$ cat src/rtl/pc_fetch_if.sv
// Fetch-unit bus bundle: instruction-memory request/response, redirect from
// execute, and the decoded-instruction output register.
//
// Handshake rules:
//   imem: a request is live while imem_req=1; imem_ack in the same cycle
//         delivers imem_rdata for imem_addr. imem_ack is meaningless while
//         imem_req=0, and imem_addr is held until the ack arrives.
//   inst: strict valid/ready. inst_out/inst_pc/inst_pc4 are stable while
//         inst_valid=1 and inst_ready=0; a transfer happens on an edge
//         where both are 1.
// The misalign line exists only when FETCH_MISALIGN_TRAP_EN is defined.
interface pc_fetch_if;
    logic        imem_req;
    logic [31:0] imem_addr;
    logic        imem_ack;
    logic [31:0] imem_rdata;
    logic        redirect;
    logic [31:0] redirect_target;
    logic        inst_valid;
    logic        inst_ready;
    logic [31:0] inst_out;
    logic [31:0] inst_pc;
    logic [31:0] inst_pc4;
`ifdef FETCH_MISALIGN_TRAP_EN
    logic        misalign;
`endif

    // Fetch unit side
    modport master (
        output imem_req, imem_addr,
        input  imem_ack, imem_rdata,
        input  redirect, redirect_target,
        output inst_valid, inst_out, inst_pc, inst_pc4,
`ifdef FETCH_MISALIGN_TRAP_EN
        output misalign,
`endif
        input  inst_ready
    );

    // Memory / execute / decode side
    modport slave (
        input  imem_req, imem_addr,
        output imem_ack, imem_rdata,
        output redirect, redirect_target,
        input  inst_valid, inst_out, inst_pc, inst_pc4,
`ifdef FETCH_MISALIGN_TRAP_EN
        input  misalign,
`endif
        output inst_ready
    );
endinterface

$ cat src/rtl/pc_fetch_unit.sv
// PC fetch unit: issues word fetches at the internal pc, captures the
// returned word into a one-entry output register and follows redirects.
// A redirect that arrives while a fetch is outstanding parks in DROP until
// the stale response returns, then resumes at the (last) redirect target.
// Optional: FETCH_MISALIGN_TRAP_EN adds a TRAP state and the misalign output
// for redirect targets that are not word aligned; without it the low two
// target bits are forced to zero.
module pc_fetch_unit #(
    parameter logic [31:0] RESET_PC  = 32'h0000_0000,
    parameter logic [31:0] NOP_INSTR = 32'h0000_0013
) (
    input  logic             clk,
    input  logic             reset,
    pc_fetch_if.master       bus,
    output logic [1:0]       dbg_state
);

    typedef enum logic [1:0] {
        ST_REQ  = 2'd0,
        ST_DROP = 2'd1
`ifdef FETCH_MISALIGN_TRAP_EN
        ,
        ST_TRAP = 2'd2
`endif
    } state_t;

    state_t      state;
    logic [31:0] pc;
    logic [31:0] pend_pc;
    logic        inst_valid;
    logic [31:0] inst_out;
    logic [31:0] inst_pc;
    logic        req_c;
    logic [31:0] tgt;
    logic [31:0] pc_next;

`ifdef FETCH_MISALIGN_TRAP_EN
    logic misalign_q;
    logic tgt_bad;
    assign tgt     = bus.redirect_target;
    assign tgt_bad = |bus.redirect_target[1:0];
`else
    logic unused_tgt_lsb;
    assign tgt            = {bus.redirect_target[31:2], 2'b00};
    assign unused_tgt_lsb = ^bus.redirect_target[1:0];
`endif

    // Sequential next pc; 32-bit add wraps naturally at the top of memory.
    assign pc_next = pc + 32'd4;

    // Request whenever the output register can take a word, or while a
    // stale fetch must be drained; never during reset or trap.
    always_comb begin
        req_c = 1'b0;
        if (!reset) begin
            case (state)
                ST_REQ:  req_c = !inst_valid || bus.inst_ready;
                ST_DROP: req_c = 1'b1;
                default: req_c = 1'b0;
            endcase
        end
    end

    // Fetch FSM with the output register; redirect dominates ack and ready.
    always_ff @(posedge clk) begin
        if (reset) begin
            state      <= ST_REQ;
            pc         <= RESET_PC;
            pend_pc    <= RESET_PC;
            inst_valid <= 1'b0;
            inst_out   <= NOP_INSTR;
            inst_pc    <= 32'h0000_0000;
`ifdef FETCH_MISALIGN_TRAP_EN
            misalign_q <= 1'b0;
`endif
        end else begin
            case (state)
                ST_REQ: begin
                    if (bus.redirect) begin
                        inst_valid <= 1'b0;
`ifdef FETCH_MISALIGN_TRAP_EN
                        if (tgt_bad) begin
                            state      <= ST_TRAP;
                            misalign_q <= 1'b1;
                        end else
`endif
                        if (req_c && !bus.imem_ack) begin
                            // Outstanding fetch: keep its address until it returns.
                            state   <= ST_DROP;
                            pend_pc <= tgt;
                        end else begin
                            pc <= tgt;
                        end
                    end else if (req_c && bus.imem_ack) begin
                        inst_out   <= bus.imem_rdata;
                        inst_pc    <= pc;
                        inst_valid <= 1'b1;
                        pc         <= pc_next;
                    end else if (inst_valid && bus.inst_ready) begin
                        inst_valid <= 1'b0;
                    end
                end
                ST_DROP: begin
                    if (bus.redirect) begin
`ifdef FETCH_MISALIGN_TRAP_EN
                        if (tgt_bad) begin
                            state      <= ST_TRAP;
                            misalign_q <= 1'b1;
                        end else
`endif
                        if (bus.imem_ack) begin
                            pc    <= tgt;
                            state <= ST_REQ;
                        end else begin
                            pend_pc <= tgt;
                        end
                    end else if (bus.imem_ack) begin
                        pc    <= pend_pc;
                        state <= ST_REQ;
                    end
                end
`ifdef FETCH_MISALIGN_TRAP_EN
                ST_TRAP: begin
                    if (bus.redirect && !tgt_bad) begin
                        pc         <= tgt;
                        misalign_q <= 1'b0;
                        state      <= ST_REQ;
                    end
                end
`endif
                default: state <= ST_REQ;
            endcase
        end
    end

    assign bus.imem_req   = req_c;
    assign bus.imem_addr  = pc;
    assign bus.inst_valid = inst_valid;
    assign bus.inst_out   = inst_out;
    assign bus.inst_pc    = inst_pc;
    assign bus.inst_pc4   = inst_pc + 32'd4;
`ifdef FETCH_MISALIGN_TRAP_EN
    assign bus.misalign   = misalign_q;
`endif
    assign dbg_state      = state;

endmodule

$ cat src/flat_wrapper.sv
// flat-port wrapper written by rule: the top's interface ports become plain ports
module pc_fetch_unit_flat 
#(
    parameter logic [31:0] RESET_PC  = 32'h0000_0000,
    parameter logic [31:0] NOP_INSTR = 32'h0000_0013
)
  (clk, reset, dbg_state, bus_imem_req, bus_imem_addr, bus_imem_ack, bus_imem_rdata, bus_redirect, bus_redirect_target, bus_inst_valid, bus_inst_out, bus_inst_pc, bus_inst_pc4, bus_inst_ready);
  pc_fetch_if bus_i ();
  input  logic clk;
  input  logic reset;
  output logic [1:0] dbg_state;
  output wire logic [$bits(bus_i.imem_req)-1:0] bus_imem_req;
  output wire logic [$bits(bus_i.imem_addr)-1:0] bus_imem_addr;
  input wire logic [$bits(bus_i.imem_ack)-1:0] bus_imem_ack;
  input wire logic [$bits(bus_i.imem_rdata)-1:0] bus_imem_rdata;
  input wire logic [$bits(bus_i.redirect)-1:0] bus_redirect;
  input wire logic [$bits(bus_i.redirect_target)-1:0] bus_redirect_target;
  output wire logic [$bits(bus_i.inst_valid)-1:0] bus_inst_valid;
  output wire logic [$bits(bus_i.inst_out)-1:0] bus_inst_out;
  output wire logic [$bits(bus_i.inst_pc)-1:0] bus_inst_pc;
  output wire logic [$bits(bus_i.inst_pc4)-1:0] bus_inst_pc4;
  input wire logic [$bits(bus_i.inst_ready)-1:0] bus_inst_ready;
  assign bus_imem_req = bus_i.imem_req;
  assign bus_imem_addr = bus_i.imem_addr;
  assign bus_i.imem_ack = bus_imem_ack;
  assign bus_i.imem_rdata = bus_imem_rdata;
  assign bus_i.redirect = bus_redirect;
  assign bus_i.redirect_target = bus_redirect_target;
  assign bus_inst_valid = bus_i.inst_valid;
  assign bus_inst_out = bus_i.inst_out;
  assign bus_inst_pc = bus_i.inst_pc;
  assign bus_inst_pc4 = bus_i.inst_pc4;
  assign bus_i.inst_ready = bus_inst_ready;
  pc_fetch_unit #(.RESET_PC(RESET_PC), .NOP_INSTR(NOP_INSTR)) u_core (.clk(clk), .reset(reset), .bus(bus_i), .dbg_state(dbg_state));
endmodule
$ cat config.mk
export PLATFORM = ihp-sg13g2
export DESIGN_NAME = pc_fetch_unit_flat
export DESIGN_NICKNAME = d
export VERILOG_FILES = /design/src/rtl/pc_fetch_if.sv /design/src/rtl/pc_fetch_unit.sv /design/src/flat_wrapper.sv
export SDC_FILE = /design/constraint.sdc
export NUM_CORES = 1
export LEC_CHECK = 0
export ABC_AREA = 1
export BUFFER_PORTS_ARGS = -buffer_cell sg13g2_buf_2
export CORE_UTILIZATION = 48
export DETAILED_ROUTE_END_ITERATION = 6
export PLACE_DENSITY = 0.8
export SYNTH_ARGS = -nofsm -noshare
export SYNTH_HDL_FRONTEND = slang
export SYNTH_SLANG_ARGS = --single-unit
$ cat constraint.sdc
create_clock -name clk -period 2.1 [get_ports clk]
set_input_delay 0.21 -clock clk [delete_from_list [all_inputs] [get_ports clk]]
set_output_delay 0.21 -clock clk [all_outputs]
set_load 0.05 [all_outputs]
== Yosys cells after proc, flatten, opt, wreduce, memory -nomap -nowiden ==
Cells that the tools add are included.

* Add/subtract/negate cells: 2
* Multiply operators: 0
* Div/mod/pow operators: 0
* Order comparisons: 0
* Equality and inequality tests: 8
* Shift-type cells: 0
* Muxes and demuxes: 21
* Bitwise logic cells: 1
* Reductions and logical operators: 14

{| class="wikitable"
|+ Operator list
! cell !! count
|-
| two-way mux 32 bit || 10
|-
| one-hot mux 32 bit (2 select lines) || 2
|-
| adder 32 x 3 -> 32 bit, second input constant || 2
|-
| inequality test 2 bit, second input constant || 4
|-
| two-way mux 2 bit || 3
|-
| AND reduction 3 bit || 2
|-
| AND reduction 5 bit || 1
|-
| two-way mux 1 bit || 4
|-
| one-hot mux 2 bit (2 select lines) || 1
|-
| AND reduction 4 bit || 1
|-
| logical AND 1 bit || 3
|-
| inequality test 3 x 2 -> 1 bit, second input constant || 1
|-
| inequality test 3 bit, second input constant || 1
|-
| nonzero test 3 bit || 1
|-
| equality test 2 x 1 -> 1 bit, second input constant || 1
|-
| zero test 1 bit || 2
|-
| zero test 2 bit || 1
|-
| inequality test 2 x 1 -> 1 bit, second input constant || 1
|-
| one-hot mux 1 bit (2 select lines) || 1
|-
| AND reduction 2 bit || 1
|-
| nonzero test 2 bit || 1
|-
| logical OR 1 bit || 1
|-
| NOT 1 bit || 1
|}

* Register bits: 131
* Latch bits: 0
* RAM bits: 0
* ROM bits: 0
* Input port bits: 69
* Output and inout bits: 132
* Logic and storage cells: 52
* Memories kept: 0

== Logic depth before layout (Yosys ltp) ==
Gate-level depths: netlist of run 1.

* Depth after elaboration: 8
* Gate-level depth with buffers: 17
* Gate-level depth less buffers: 17

== Worst setup path before layout of run 1 ==
No wires, ideal clock.

* Kind: reg2out
* Start point: register u_core.inst_pc[3] (netlist: u_core.bus.inst_pc[3])
* End point: output port bus_inst_pc4[31]
* Data arrival time: 2.493 ns
* Required time: 1.890 ns
* Path slack: -0.603 ns
* Stages on the path, launching flop included: 18
* Buffers on the path: 0
* Cells stage by stage: dfrbpq_1 -> nand3_1 -> nor2_2 -> nand3_1 -> nor3_2 -> nand2_1 -> nor2_1 -> nand2_1 -> nor2_2 -> nand2_1 -> nor2_1 -> nand3_1 -> nor2_1 -> nand4_1 -> nor3_1 -> nand3_1 -> nor2_1 -> xnor2_1

* Longest elaborated chain between the ends: 1

{| class="wikitable"
|+ RTL lines
! what !! line !! source
|-
| from (decl) || pc_fetch_unit.sv:32 || <nowiki>logic [31:0] inst_pc;</nowiki>
|-
| from (signal assigned) || pc_fetch_unit.sv:96 || <nowiki>inst_pc <= pc;</nowiki>
|-
| adder 32 x 3 -> 32 bit || pc_fetch_unit.sv:141 || <nowiki>assign bus.inst_pc4 = inst_pc + 32'd4;</nowiki>
|-
| to (decl) || flat_wrapper.sv:21 || <nowiki>output wire logic [$bits(bus_i.inst_pc4)-1:0] bus_inst_pc4;</nowiki>
|}

No other way between the ends.

== Final worst setup path of run 1 ==
* Start point: register u_core.inst_pc[2] (netlist: u_core.bus.inst_pc[2])
* End point: output port bus_inst_pc4[10]

Same word-level chain as after synthesis.

==> results of run 1 <==
==> timing repair <==
action / CTS / global route
pin swaps: 9 / 15
setup buffers: 27 / 31
resized for setup: 27 / 21
hold endpoints to repair: 1 / 1
setup endpoints to repair: 16 / 28
hold buffers: 1 / 1
==> critical path: stages, from the launching register on <==
cell,delay (ns)
dfrbpq_2,0.18
nand3_1,0.11
nor2_2,0.07
nand3_1,0.13
nor3_2,0.16
buf_1,0.11
buf_1,0.07
buf_1,0.06
buf_1,0.07
buf_1,0.07
buf_1,0.08
buf_1,0.07
buf_1,0.06
buf_1,0.07
buf_1,0.08
buf_1,0.07
buf_1,0.07
buf_1,0.06
buf_1,0.07
buf_1,0.07
buf_2,0.09
xnor2_1,0.11
buf_8,0.12
==> synthesized netlist by cell type (all sizes together) <==
cell and count:
inv 132, dfrbpq 124, a21oi 109, o21ai 107, buf 57, a221oi 46, nand2 39, nand3 36
nor2 31, xnor2 25, nor3 15, nand4 6, nand2b 5, nor4 5, nor2b 4, a22oi 2
nand3b 1, tiehi 1, tielo 1, xor2 1
==> power by group <==
part,switching (W),internal (W),total (W)
Combinational,0.000553,0.000238,0.000791
Sequential,0.0000754,0.00338,0.00345
Clock,0.000898,0.00226,0.00316
Total,0.00153,0.00587,0.00740
==> cell type report <==
class                      instances  area [um^2]  area share
tie                              131          951      0.0567
multi-input combinational        432         4370       0.261
clock buffer                      49         1500      0.0897
timing repair buffer             342         3110       0.186
clock inverter                     4         21.8     0.00130
inverter                         132          722      0.0431
sequential                       124         6090       0.363
==> registers in the layout, indices dropped and copies added (netlist names) <==
name,count
u_core.bus.inst_pc,30
u_core.bus.inst_valid,1
u_core.bus.imem_addr,30
u_core.pend_pc,30
u_core.bus.inst_out,32
u_core.dbg_state,1
==> cells in the final DEF, fill, tap and decap left out, types with 9 or more instances in the layout <==
master,synthesis,routed
a221oi_1,46,46
a21oi_1,108,108
dfrbpq_1,124,117
nand2_2,1,10
tiehi,1,124
nor2_2,3,9
xnor2_1,25,25
buf_2,0,179
nor2_1,28,22
nand3_1,36,36
buf_8,1,48
buf_16,0,16
inv_1,131,134
buf_1,56,140
o21ai_1,107,107
nand2_1,38,29
==> stage by stage <==
stage / area [um^2] / setup TNS, ns / setup WS, ns
2_1_floorplan: 12500 / -2.66 / -0.387
3_3_place_gp: 14600 / -0.497 / -0.144
3_5_place_dp: 14600 / -0.805 / -0.185
4_1_cts: 16500 / -3.97 / -0.437
5_1_grt: 16800 / -9.38 / -0.719
6_report: 16800 / -4.48 / -0.523
==> worst min path at each step <==
stage                                                     from                              endpoint  slack (ns)  cells after the start
final                                        bus_imem_rdata[0]   u_core.bus.inst_out[0]$_SDFFE_PP1P_        0.05                      3
after global routing                         bus_imem_rdata[0]   u_core.bus.inst_out[0]$_SDFFE_PP1P_        0.03                      3
after CTS                                                reset    u_core.bus.inst_valid$_SDFFE_PP0P_       0.004                      2
after detailed placement  u_core.bus.inst_out[27]$_SDFFE_PP0P_  u_core.bus.inst_out[27]$_SDFFE_PP0P_        0.28                      2
after global placement         u_core.pend_pc[31]$_SDFFE_PP0P_       u_core.pend_pc[31]$_SDFFE_PP0P_        0.27                      2
after floorplan                 u_core.pend_pc[6]$_SDFFE_PP0P_        u_core.pend_pc[6]$_SDFFE_PP0P_        0.27                      2
==> kinds of logic (layout without fill, tap and decap cells) <==
family	Yosys count	in the layout	share of synthesized area
compound gates	264	264	0.230
simple gates	142	142	0.108
other cells	2	131	0.00126
buf+inv	189	527	0.0999
flops	124	124	0.527
xor+xnor	26	26	0.0328
==> per-layer routing <==
layer	vias to the layer above	routed length, um	global-route usage
Metal5	-	0	0
Metal4	0	823	0
Metal3	180	12200	0.161
Metal2	3008	15800	0.278
Metal1	3443	-	-
==> flow_summary.json, run 1 <==
{
  "dieArea_um2": 36100,
  "htree_num_levels": 5,
  "total_power_w": 0.00740,
  "violations": "max-fanout violations, negative setup slack",
  "antenna_found_initial": 0,
  "gp_congestion": 0.516,
  "ys_seq_elements": 124,
  "endpoint": "bus_inst_pc4[10]",
  "status": "complete, but fails checks",
  "crit_path_start": "u_core.bus.inst_pc[2]$_SDFFE_PP0P_",
  "max-cap-violations": 0,
  "detail-route-antenna-nets": 0,
  "yosysWarningCount": 1,
  "dr.first_iter.drc_count": 444,
  "layout.nets": 1281,
  "r2r_end": "u_core.bus.imem_addr[28]$_SDFFE_PP0P_",
  "via_per_inst": 5.46,
  "netlist_instances": 747,
  "r2r_slack_ns": 0.02,
  "numCtsBuffers": 49,
  "ios": 201,
  "setup_viol": 17,
  "row_count": 40,
  "finalMaxSlewViolations": 0,
  "grt_max_degree": 17,
  "fin_worst_skew_ns": 0.00560,
  "synth_top_cells_by_area": "dfrbpq_1 (53%), a21oi_1 (8.5%), o21ai_1 (8.4%), inv_1 (6.2%), a221oi_1 (5.8%)",
  "utilization": 0.718,
  "worst-path-max-fanout": 2,
  "drc": 0,
  "netlist_area_um2": 11500,
  "overflow": 0,
  "min_period_ns": 2.62,
  "hold_viol": 0,
  "grt_pass1_vias": 6573,
  "dr.pass1.iters": 5,
  "wl_per_cell_um": 23.7,
  "nFillCells": 1065,
  "r2r_start": "u_core.bus.imem_addr[2]$_SDFFE_PP0P_",
  "grt_usage": 0.106,
  "cp-end-kind": "output pin",
  "rsz0062_at_grt": "true",
  "die_y_um": 190,
  "tightest_slew_ns": 0.405,
  "area_growth_pct": 45.6,
  "cts-root-buf": "buf_8",
  "clkTransAtPathRegs_ns": 0.02,
  "min_path_type": "input port to flip-flop",
  "worstPathRequired_ns": 1.89,
  "grt_first_pass_wirelength_mm": 44.5,
  "final_cells": 1214,
  "start_util": 0.493,
  "portBuffers": 191,
  "cts_tree": "built",
  "cp.arrival_ns": 2.41,
  "max_freq_mhz": 381,
  "clk_path_buf_depth": 3,
  "dp_cells": 1113,
  "ir_drop_mv": 23.3,
  "drive_above_1_share": 0.239,
  "syn_area_per_cell_um2": 15.4,
  "yosysSeqAreaShare": 0.527,
  "synth_cell_type_count": 27,
  "clkLatencyLatePin_ns": 0.37,
  "r2r_cells": 16,
  "n_antenna_cell": 0,
  "power.density_nw_per_um2": 441,
  "worstSetupPathType": "flip-flop to output pin",
  "hpwl_mm": 21.7,
  "core_um2": 23400,
  "routed_wl_mm": 28.8,
  "whs_ns": 0.0460,
  "drv_fanout": 1,
  "worst_slack_ns": -0.523,
  "yosysTopAreaCell": "dfrbpq_1",
  "taps": 0,
  "p_leak_nw": 543,
  "yosysTopAreaCellShare": 0.527,
  "die_width_um": 190,
  "startpoint_type": "flip-flop",
  "clock-sinks": 124,
  "max_slew_margin": 0.839,
  "fin_crit_sh": 1.25,
  "via_count": 6631
}
Note: power is estimated with default switching activity, not from simulation.
==> run 2, diff against run 1 <==
- ABC_AREA: 1 -> 0
- CORE_UTILIZATION: 48 -> 49
==> run 2 against run 1 <==
Compared with the run above:
- the flow finishes with violations (max-fanout violations)
- via count up 9.2%
- core utilization shrank 3.5 points
- largest cell class unchanged
- count of clock-buffer cells in the layout unchanged
- sequential share of layout area down 1.9 points
- die area increased by 8.7%
- hold slack lost 0.020 ns
- global-route usage down 0.24 points
- critical path type unchanged
- largest power group unchanged
- flip-flop and latch count unchanged
- fmax is 33% higher
- wire length up 9.6%
==> flow_summary.json, run 2 <==
{
  "status": "complete, but fails checks",
  "violations": "max-fanout violations",
  "worst-path-max-fanout": 5,
  "via_count": 7242,
  "drv_fanout": 1,
  "combPwrFrac": 0.084,
  "grt_max_degree": 17,
  "wl_per_cell_um": 24.3,
  "gp_congestion": 0.493,
  "dr.pass1.iters": 4,
  "drive_above_1_share": 0.196,
  "yosysTopAreaCell": "dfrbpq_1",
  "finalMaxSlewViolations": 0,
  "power.density_nw_per_um2": 403,
  "max_freq_mhz": 506,
  "ir_drop_mv": 9.80,
  "antenna_found_initial": 0,
  "die_width_um": 198,
  "grt_pass1_vias": 7205,
  "grt_usage": 0.104,
  "synth_flop_cell": "dfrbpq_1",
  "final-seq-area_um2": 6070,
  "tightest_slew_ns": 0.368,
  "cp.arrival_ns": 1.77,
  "fin_crit_sh": 0.941,
  "seqPwrFrac": 0.473,
  "final_common_cell": "nand2_1",
  "finalSetupTns_ns": 0,
  "clkLatencyLatePin_ns": 0.38,
  "post-place-ws_ns": 0.389,
  "worstSetupPathType": "flip-flop to output pin",
  "overflow": 0,
  "yosysMostFrequentCell": "nand2_1",
  "synth_top_cells_by_area": "dfrbpq_1 (47%), nand2_1 (13%), a21oi_1 (9.5%), o21ai_1 (3.6%), buf_1 (2.8%)",
  "p_int_w": 0.00577,
  "n_antenna_cell": 0,
  "switching_share": 0.190,
  "die_y_um": 198,
  "power_frac_clock": 0.444,
  "dr.first_iter.drc_count": 378,
  "netlist_instances": 885,
  "row_count": 42,
  "slowest_stage": "or3_1",
  "path_buf_inv": 2,
  "rsz0062_at_grt": "false",
  "dieArea_um2": 39200,
  "yosysTopAreaCellShare": 0.467,
  "clk_path_buf_depth": 3,
  "worst_slack_ns": 0.124,
  "detail-route-antenna-nets": 0,
  "ys_seq_elements": 124,
  "hpwl_mm": 24.4,
  "multi_input_area_um2": 6010,
  "yosysWarningCount": 1,
  "layout_common_cells": "nand2_1 (232), buf_2 (192), a21oi_1 (137)",
  "crit_family": "simple AND/OR/NAND/NOR gates",
  "startpoint_type": "flip-flop",
  "syn_area_per_cell_um2": 14.7,
  "cts_tree": "built",
  "start_util": 0.504,
  "htree_num_levels": 5,
  "setup_viol": 0,
  "via_per_inst": 5.57,
  "netlist_area_um2": 13000,
  "core_um2": 25800,
  "taps": 0,
  "drc": 0,
  "min_period_ns": 1.98,
  "timing.critical_path.mode_cell": "buf_2",
  "grt_first_pass_wirelength_mm": 47.6,
  "max-cap-violations": 0,
  "hold_viol": 0,
  "min_path_type": "input port to flip-flop",
  "clkTransAtPathRegs_ns": 0.02,
  "largest_reg_flops": 32,
  "nFillCells": 1274,
  "largest-register": "u_core.bus.inst_out",
  "cts-root-buf": "buf_8",
  "layout.nets": 1367,
  "p_leak_nw": 628,
  "cp-end-kind": "output pin",
  "ys_top_cells_by_count": "nand2_1 (232), a21oi_1 (137), dfrbpq_1 (124), buf_1 (51), o21ai_1 (51)",
  "crit_path_cell_trace": "and3_1 -> nand4_1 -> or3_1 -> buf_2 -> nor4_2 -> xor2_1 -> buf_2",
  "area_growth_pct": 35.5,
  "yosysSeqAreaShare": 0.467,
  "ios": 201,
  "clock-sinks": 124,
  "power_switching_w": 0.00135,
  "fin_worst_skew_ns": 0.0167,
  "max_slew_margin": 0.853,
  "slowest_delay_ns": 0.25,
  "portBuffers": 191,
  "worstPathRequired_ns": 1.89,
  "routed_wl_mm": 31.6,
  "numCtsBuffers": 49,
  "synth_cell_type_count": 35
}
## run 2: cell count changes after synthesis, moves of 15 or more
cell,previous run,this run
inv_1,131,14
a221oi_1,46,9
buf_2,0,26
a21o_1,0,15
nand2_1,38,232
a21oi_1,108,137
o21ai_1,107,51
## run 2: timing repair
item / CTS / global route
setup endpoints to repair: 3 / 4
resized for setup: 1 / 5
hold buffers: 11 / 22
pin swaps: 1 / 2
setup buffers: 1 / 2
gates cloned: 0 / 0
hold endpoints to repair: 11 / 22
## run 2: metrics by stage
stage	instances	power, W	util	instance area, um^2	hold WS, ns
floorplan	1014	0.00376	-	14000	0.276
global placement	1211	0.00393	0.601	15500	0.285
detailed placement	1211	0.00394	0.601	15500	0.289
CTS	1276	0.00711	0.668	17300	0.000104
global route	1300	0.00732	0.683	17600	-0.00201
finish	1300	0.00712	0.683	17600	0.0264
## run 2: final timing paths
kind | from | to | slack (ns) | depth (start not counted)
max | u_core.bus.inst_pc[12]$_SDFFE_PP0P_ | bus_inst_pc4[31] | 0.12 | 7
min | bus_redirect_target[5] | u_core.pend_pc[5]$_SDFFE_PP0P_ | 0.03 | 3
max reg2reg | u_core.bus.imem_addr[3]$_SDFFE_PP0P_ | u_core.bus.imem_addr[28]$_SDFFE_PP0P_ | 0.55 | 5
min reg2reg | u_core.bus.inst_out[26]$_SDFFE_PP0P_ | u_core.bus.inst_out[26]$_SDFFE_PP0P_ | 0.29 | 2
## run 2: area by class of cell
cell class / count / area share
timing repair buffer: 322 / 0.170
clock inverter: 4 / 0.00123
inverter: 15 / 0.00473
sequential: 124 / 0.344
tie: 131 / 0.0539
multi-input combinational: 655 / 0.341
clock buffer: 49 / 0.0852
## run 2: power by group through the flow
| stage | clock network (W) | registers [W] | logic [W] |
|---|---|---|---|
| 4_1_cts | 0.00318 | 0.00336 | 0.000564 |
| 5_1_grt | 0.00330 | 0.00337 | 0.000648 |
| 2_1_floorplan | 0 | 0.00347 | 0.000288 |
| 3_3_place_gp | 0 | 0.00338 | 0.000542 |
| 3_5_place_dp | 0 | 0.00339 | 0.000549 |
| 6_report | 0.00316 | 0.00336 | 0.000597 |
## run 2: kinds of logic after synthesis
group           synth area share
other cells              0.00111
buf+inv                   0.0712
flops                      0.467
mux                      0.00279
simple gates               0.260
compound gates             0.166
xor+xnor                  0.0323
## run 2: per-layer routing
| layer | GRT usage | vias up | wire length, um |
|---|---|---|---|
| Metal5 | 0 | - | 0 |
| Metal4 | 0.000226 | 0 | 854 |
| Metal3 | 0.170 | 157 | 14100 |
| Metal2 | 0.255 | 3283 | 16600 |
| Metal1 | - | 3802 | - |
## run 2: tightest hold or removal path: stages
cell and delay, ns:
buf_2 0.06, nand2_1 0.03, a21oi_1 0.05
==> run 3, diff against run 2 <==
- ABC_AREA: 0 -> unset
- CORE_UTILIZATION: 49 -> 45
- PLACE_DENSITY: 0.8 -> 0.74
==> run 3 against run 2 <==
Compared with the run above:
- the flow still finishes with violations (max-fanout violations)
- register-to-register slack lost 0.18 ns
- die area grew 7.3%
- combinational power grew 2%
- sequential power is essentially flat
- sequential share of layout area shrank 0.11 points
- clock skew shrank 0.011 ns
- clock power is essentially flat
- worst setup slack is essentially flat
==> flow_summary.json, run 3 (synthesized netlist as in run 2, its figures left out) <==
{
  "hpwl_mm": 24.8,
  "power.density_nw_per_um2": 402,
  "r2r_start": "u_core.dbg_state[0]$_SDFFE_PP0P_",
  "n_antenna_cell": 0,
  "htree_num_levels": 5,
  "antenna_found_initial": 0,
  "switching_share": 0.190,
  "layout_common_cells": "nand2_1 (232), buf_2 (193), a21oi_1 (137)",
  "finalMaxSlewViolations": 0,
  "clk_path_buf_depth": 3,
  "min_path_type": "input port to flip-flop",
  "ios": 201,
  "worstSetupPathType": "flip-flop to output pin",
  "detail-route-antenna-nets": 0,
  "clkTransAtPathRegs_ns": 0.02,
  "routed_wl_mm": 32.4,
  "final_cells": 1303,
  "worst-path-max-fanout": 6,
  "largest-register": "u_core.bus.inst_out",
  "drc": 0,
  "setup_viol": 0,
  "ir_drop_mv": 5.39,
  "gp_congestion": 0.492,
  "final_common_cell": "nand2_1",
  "core_um2": 28200,
  "max_slew_margin": 0.850,
  "cts-root-buf": "buf_8",
  "worstPathRequired_ns": 1.89,
  "finalSetupTns_ns": 0,
  "clkLatencyLatePin_ns": 0.37,
  "startpoint_type": "flip-flop",
  "dp_cells": 1208,
  "hp-start": "bus_redirect_target[16]",
  "tightest_slew_ns": 0.377,
  "violations": "max-fanout violations",
  "power_frac_clock": 0.443,
  "grt_usage": 0.102,
  "dieArea_um2": 42100,
  "dr.first_iter.drc_count": 373,
  "fin_worst_skew_ns": 0.00540,
  "crit_path_cell_trace": "and3_1 -> nand4_1 -> or3_1 -> buf_1 -> nor3_1 -> xor2_1 -> buf_2",
  "grt_max_degree": 17,
  "drv_fanout": 1,
  "largest_reg_flops": 32,
  "power_switching_w": 0.00135,
  "crit_path_start": "u_core.bus.inst_pc[11]$_SDFFE_PP0P_",
  "p_int_w": 0.00577,
  "grt_first_pass_wirelength_mm": 49.2,
  "min_period_ns": 1.98,
  "area_growth_pct": 36.1,
  "seqPwrFrac": 0.472,
  "row_count": 44,
  "max-cap-violations": 0,
  "slowest_stage": "dfrbpq_1",
  "rsz0062_at_grt": "true",
  "via_per_inst": 5.59,
  "max_freq_mhz": 506,
  "taps": 0,
  "start_util": 0.462,
  "grt_pass1_vias": 7241,
  "overflow": 0,
  "p_leak_nw": 760,
  "clock-sinks": 124,
  "path_buf_inv": 2,
  "layout.nets": 1370,
  "dr.pass1.iters": 5,
  "portBuffers": 191,
  "numCtsBuffers": 49,
  "die_width_um": 205,
  "crit_family": "simple AND/OR/NAND/NOR gates",
  "combPwrFrac": 0.085,
  "fin_crit_sh": 0.941,
  "drive_above_1_share": 0.197,
  "via_count": 7282,
  "slowest_delay_ns": 0.24,
  "status": "complete, but fails checks",
  "cp.arrival_ns": 1.77,
  "hold_viol": 0,
  "wl_per_cell_um": 24.8,
  "cp-end-kind": "output pin",
  "die_y_um": 205,
  "cts_tree": "built"
}
[run 3: changes by cell type in the layout (fill, tap and decap cells not counted)]
cell,previous run,this run
buf_2,192,193
nor3_1,10,11
dfrbpq_2,0,2
dfrbpq_1,124,122
dlygate4sd3_1,33,38
nor3_2,3,2
buf_1,95,92
[run 3: worst register-to-register path, stage delays in order (launching register included)]
cell and delay [ns]:
dfrbpq_1 0.22, buf_1 0.13, nor2_2 0.10, and4_1 0.23
buf_1 0.18, buf_1 0.20, nand2_1 0.09, a21oi_1 0.07
dlygate4sd3_1 0.38
[run 3: power groups by stage]
stage          clock network, W  registers [W]  logic (W)
3_3_place_gp                  0        0.00339   0.000546
5_1_grt                 0.00332        0.00337   0.000657
3_5_place_dp                  0        0.00339   0.000553
6_report                0.00315        0.00336   0.000606
4_1_cts                 0.00319        0.00336   0.000590
2_1_floorplan                 0        0.00347   0.000288
[run 3: final timing paths]
| path | to | slack (ns) | cells past startpoint |
|---|---|---|---|
| min | u_core.pend_pc[16]$_SDFFE_PP0P_ | 0.03 | 3 |
| max | bus_inst_pc4[29] | 0.12 | 7 |
| min reg2reg | u_core.bus.inst_out[27]$_SDFFE_PP0P_ | 0.30 | 2 |
| max reg2reg | u_core.bus.inst_out[13]$_SDFFE_PP0P_ | 0.37 | 8 |
[run 3: cell type report]
cell class | count | area, um^2
multi-input combinational | 655 | 6010
timing repair buffer | 325 | 3070
inverter | 15 | 83.5
sequential | 124 | 6080
clock inverter | 4 | 21.8
clock buffer | 49 | 1500
tie | 131 | 951
fill | 1509 | 10500
[run 3: routing by layer]
layer,routed length (um),vias up,track usage
Metal1,-,3796,-
Metal2,16400,3294,0.251
Metal3,14700,190,0.163
Metal4,1250,2,0.00444
Metal5,7,-,0
[run 3: metrics by stage]
stage               utilization  worst slack, ns  area, um^2  hold WS [ns]  total power, W
floorplan                     -            0.239       14000         0.276         0.00376
CTS                       0.623           0.0312       17500       0.00233         0.00714
finish                    0.629            0.124       17700        0.0293         0.00712
global route              0.629          -0.0141       17700       0.00288         0.00735
detailed placement        0.551            0.344       15500         0.290         0.00394
global placement          0.551            0.391       15500         0.285         0.00393
[run 3: what timing repair did]
action / CTS / global route
pin swaps: 0 / 2
gates resized for setup: 1 / 5
hold buffers: 30 / 8
setup buffers: 1 / 3
endpoints found under the hold margin: 28 / 8
endpoints found under the setup margin: 4 / 4
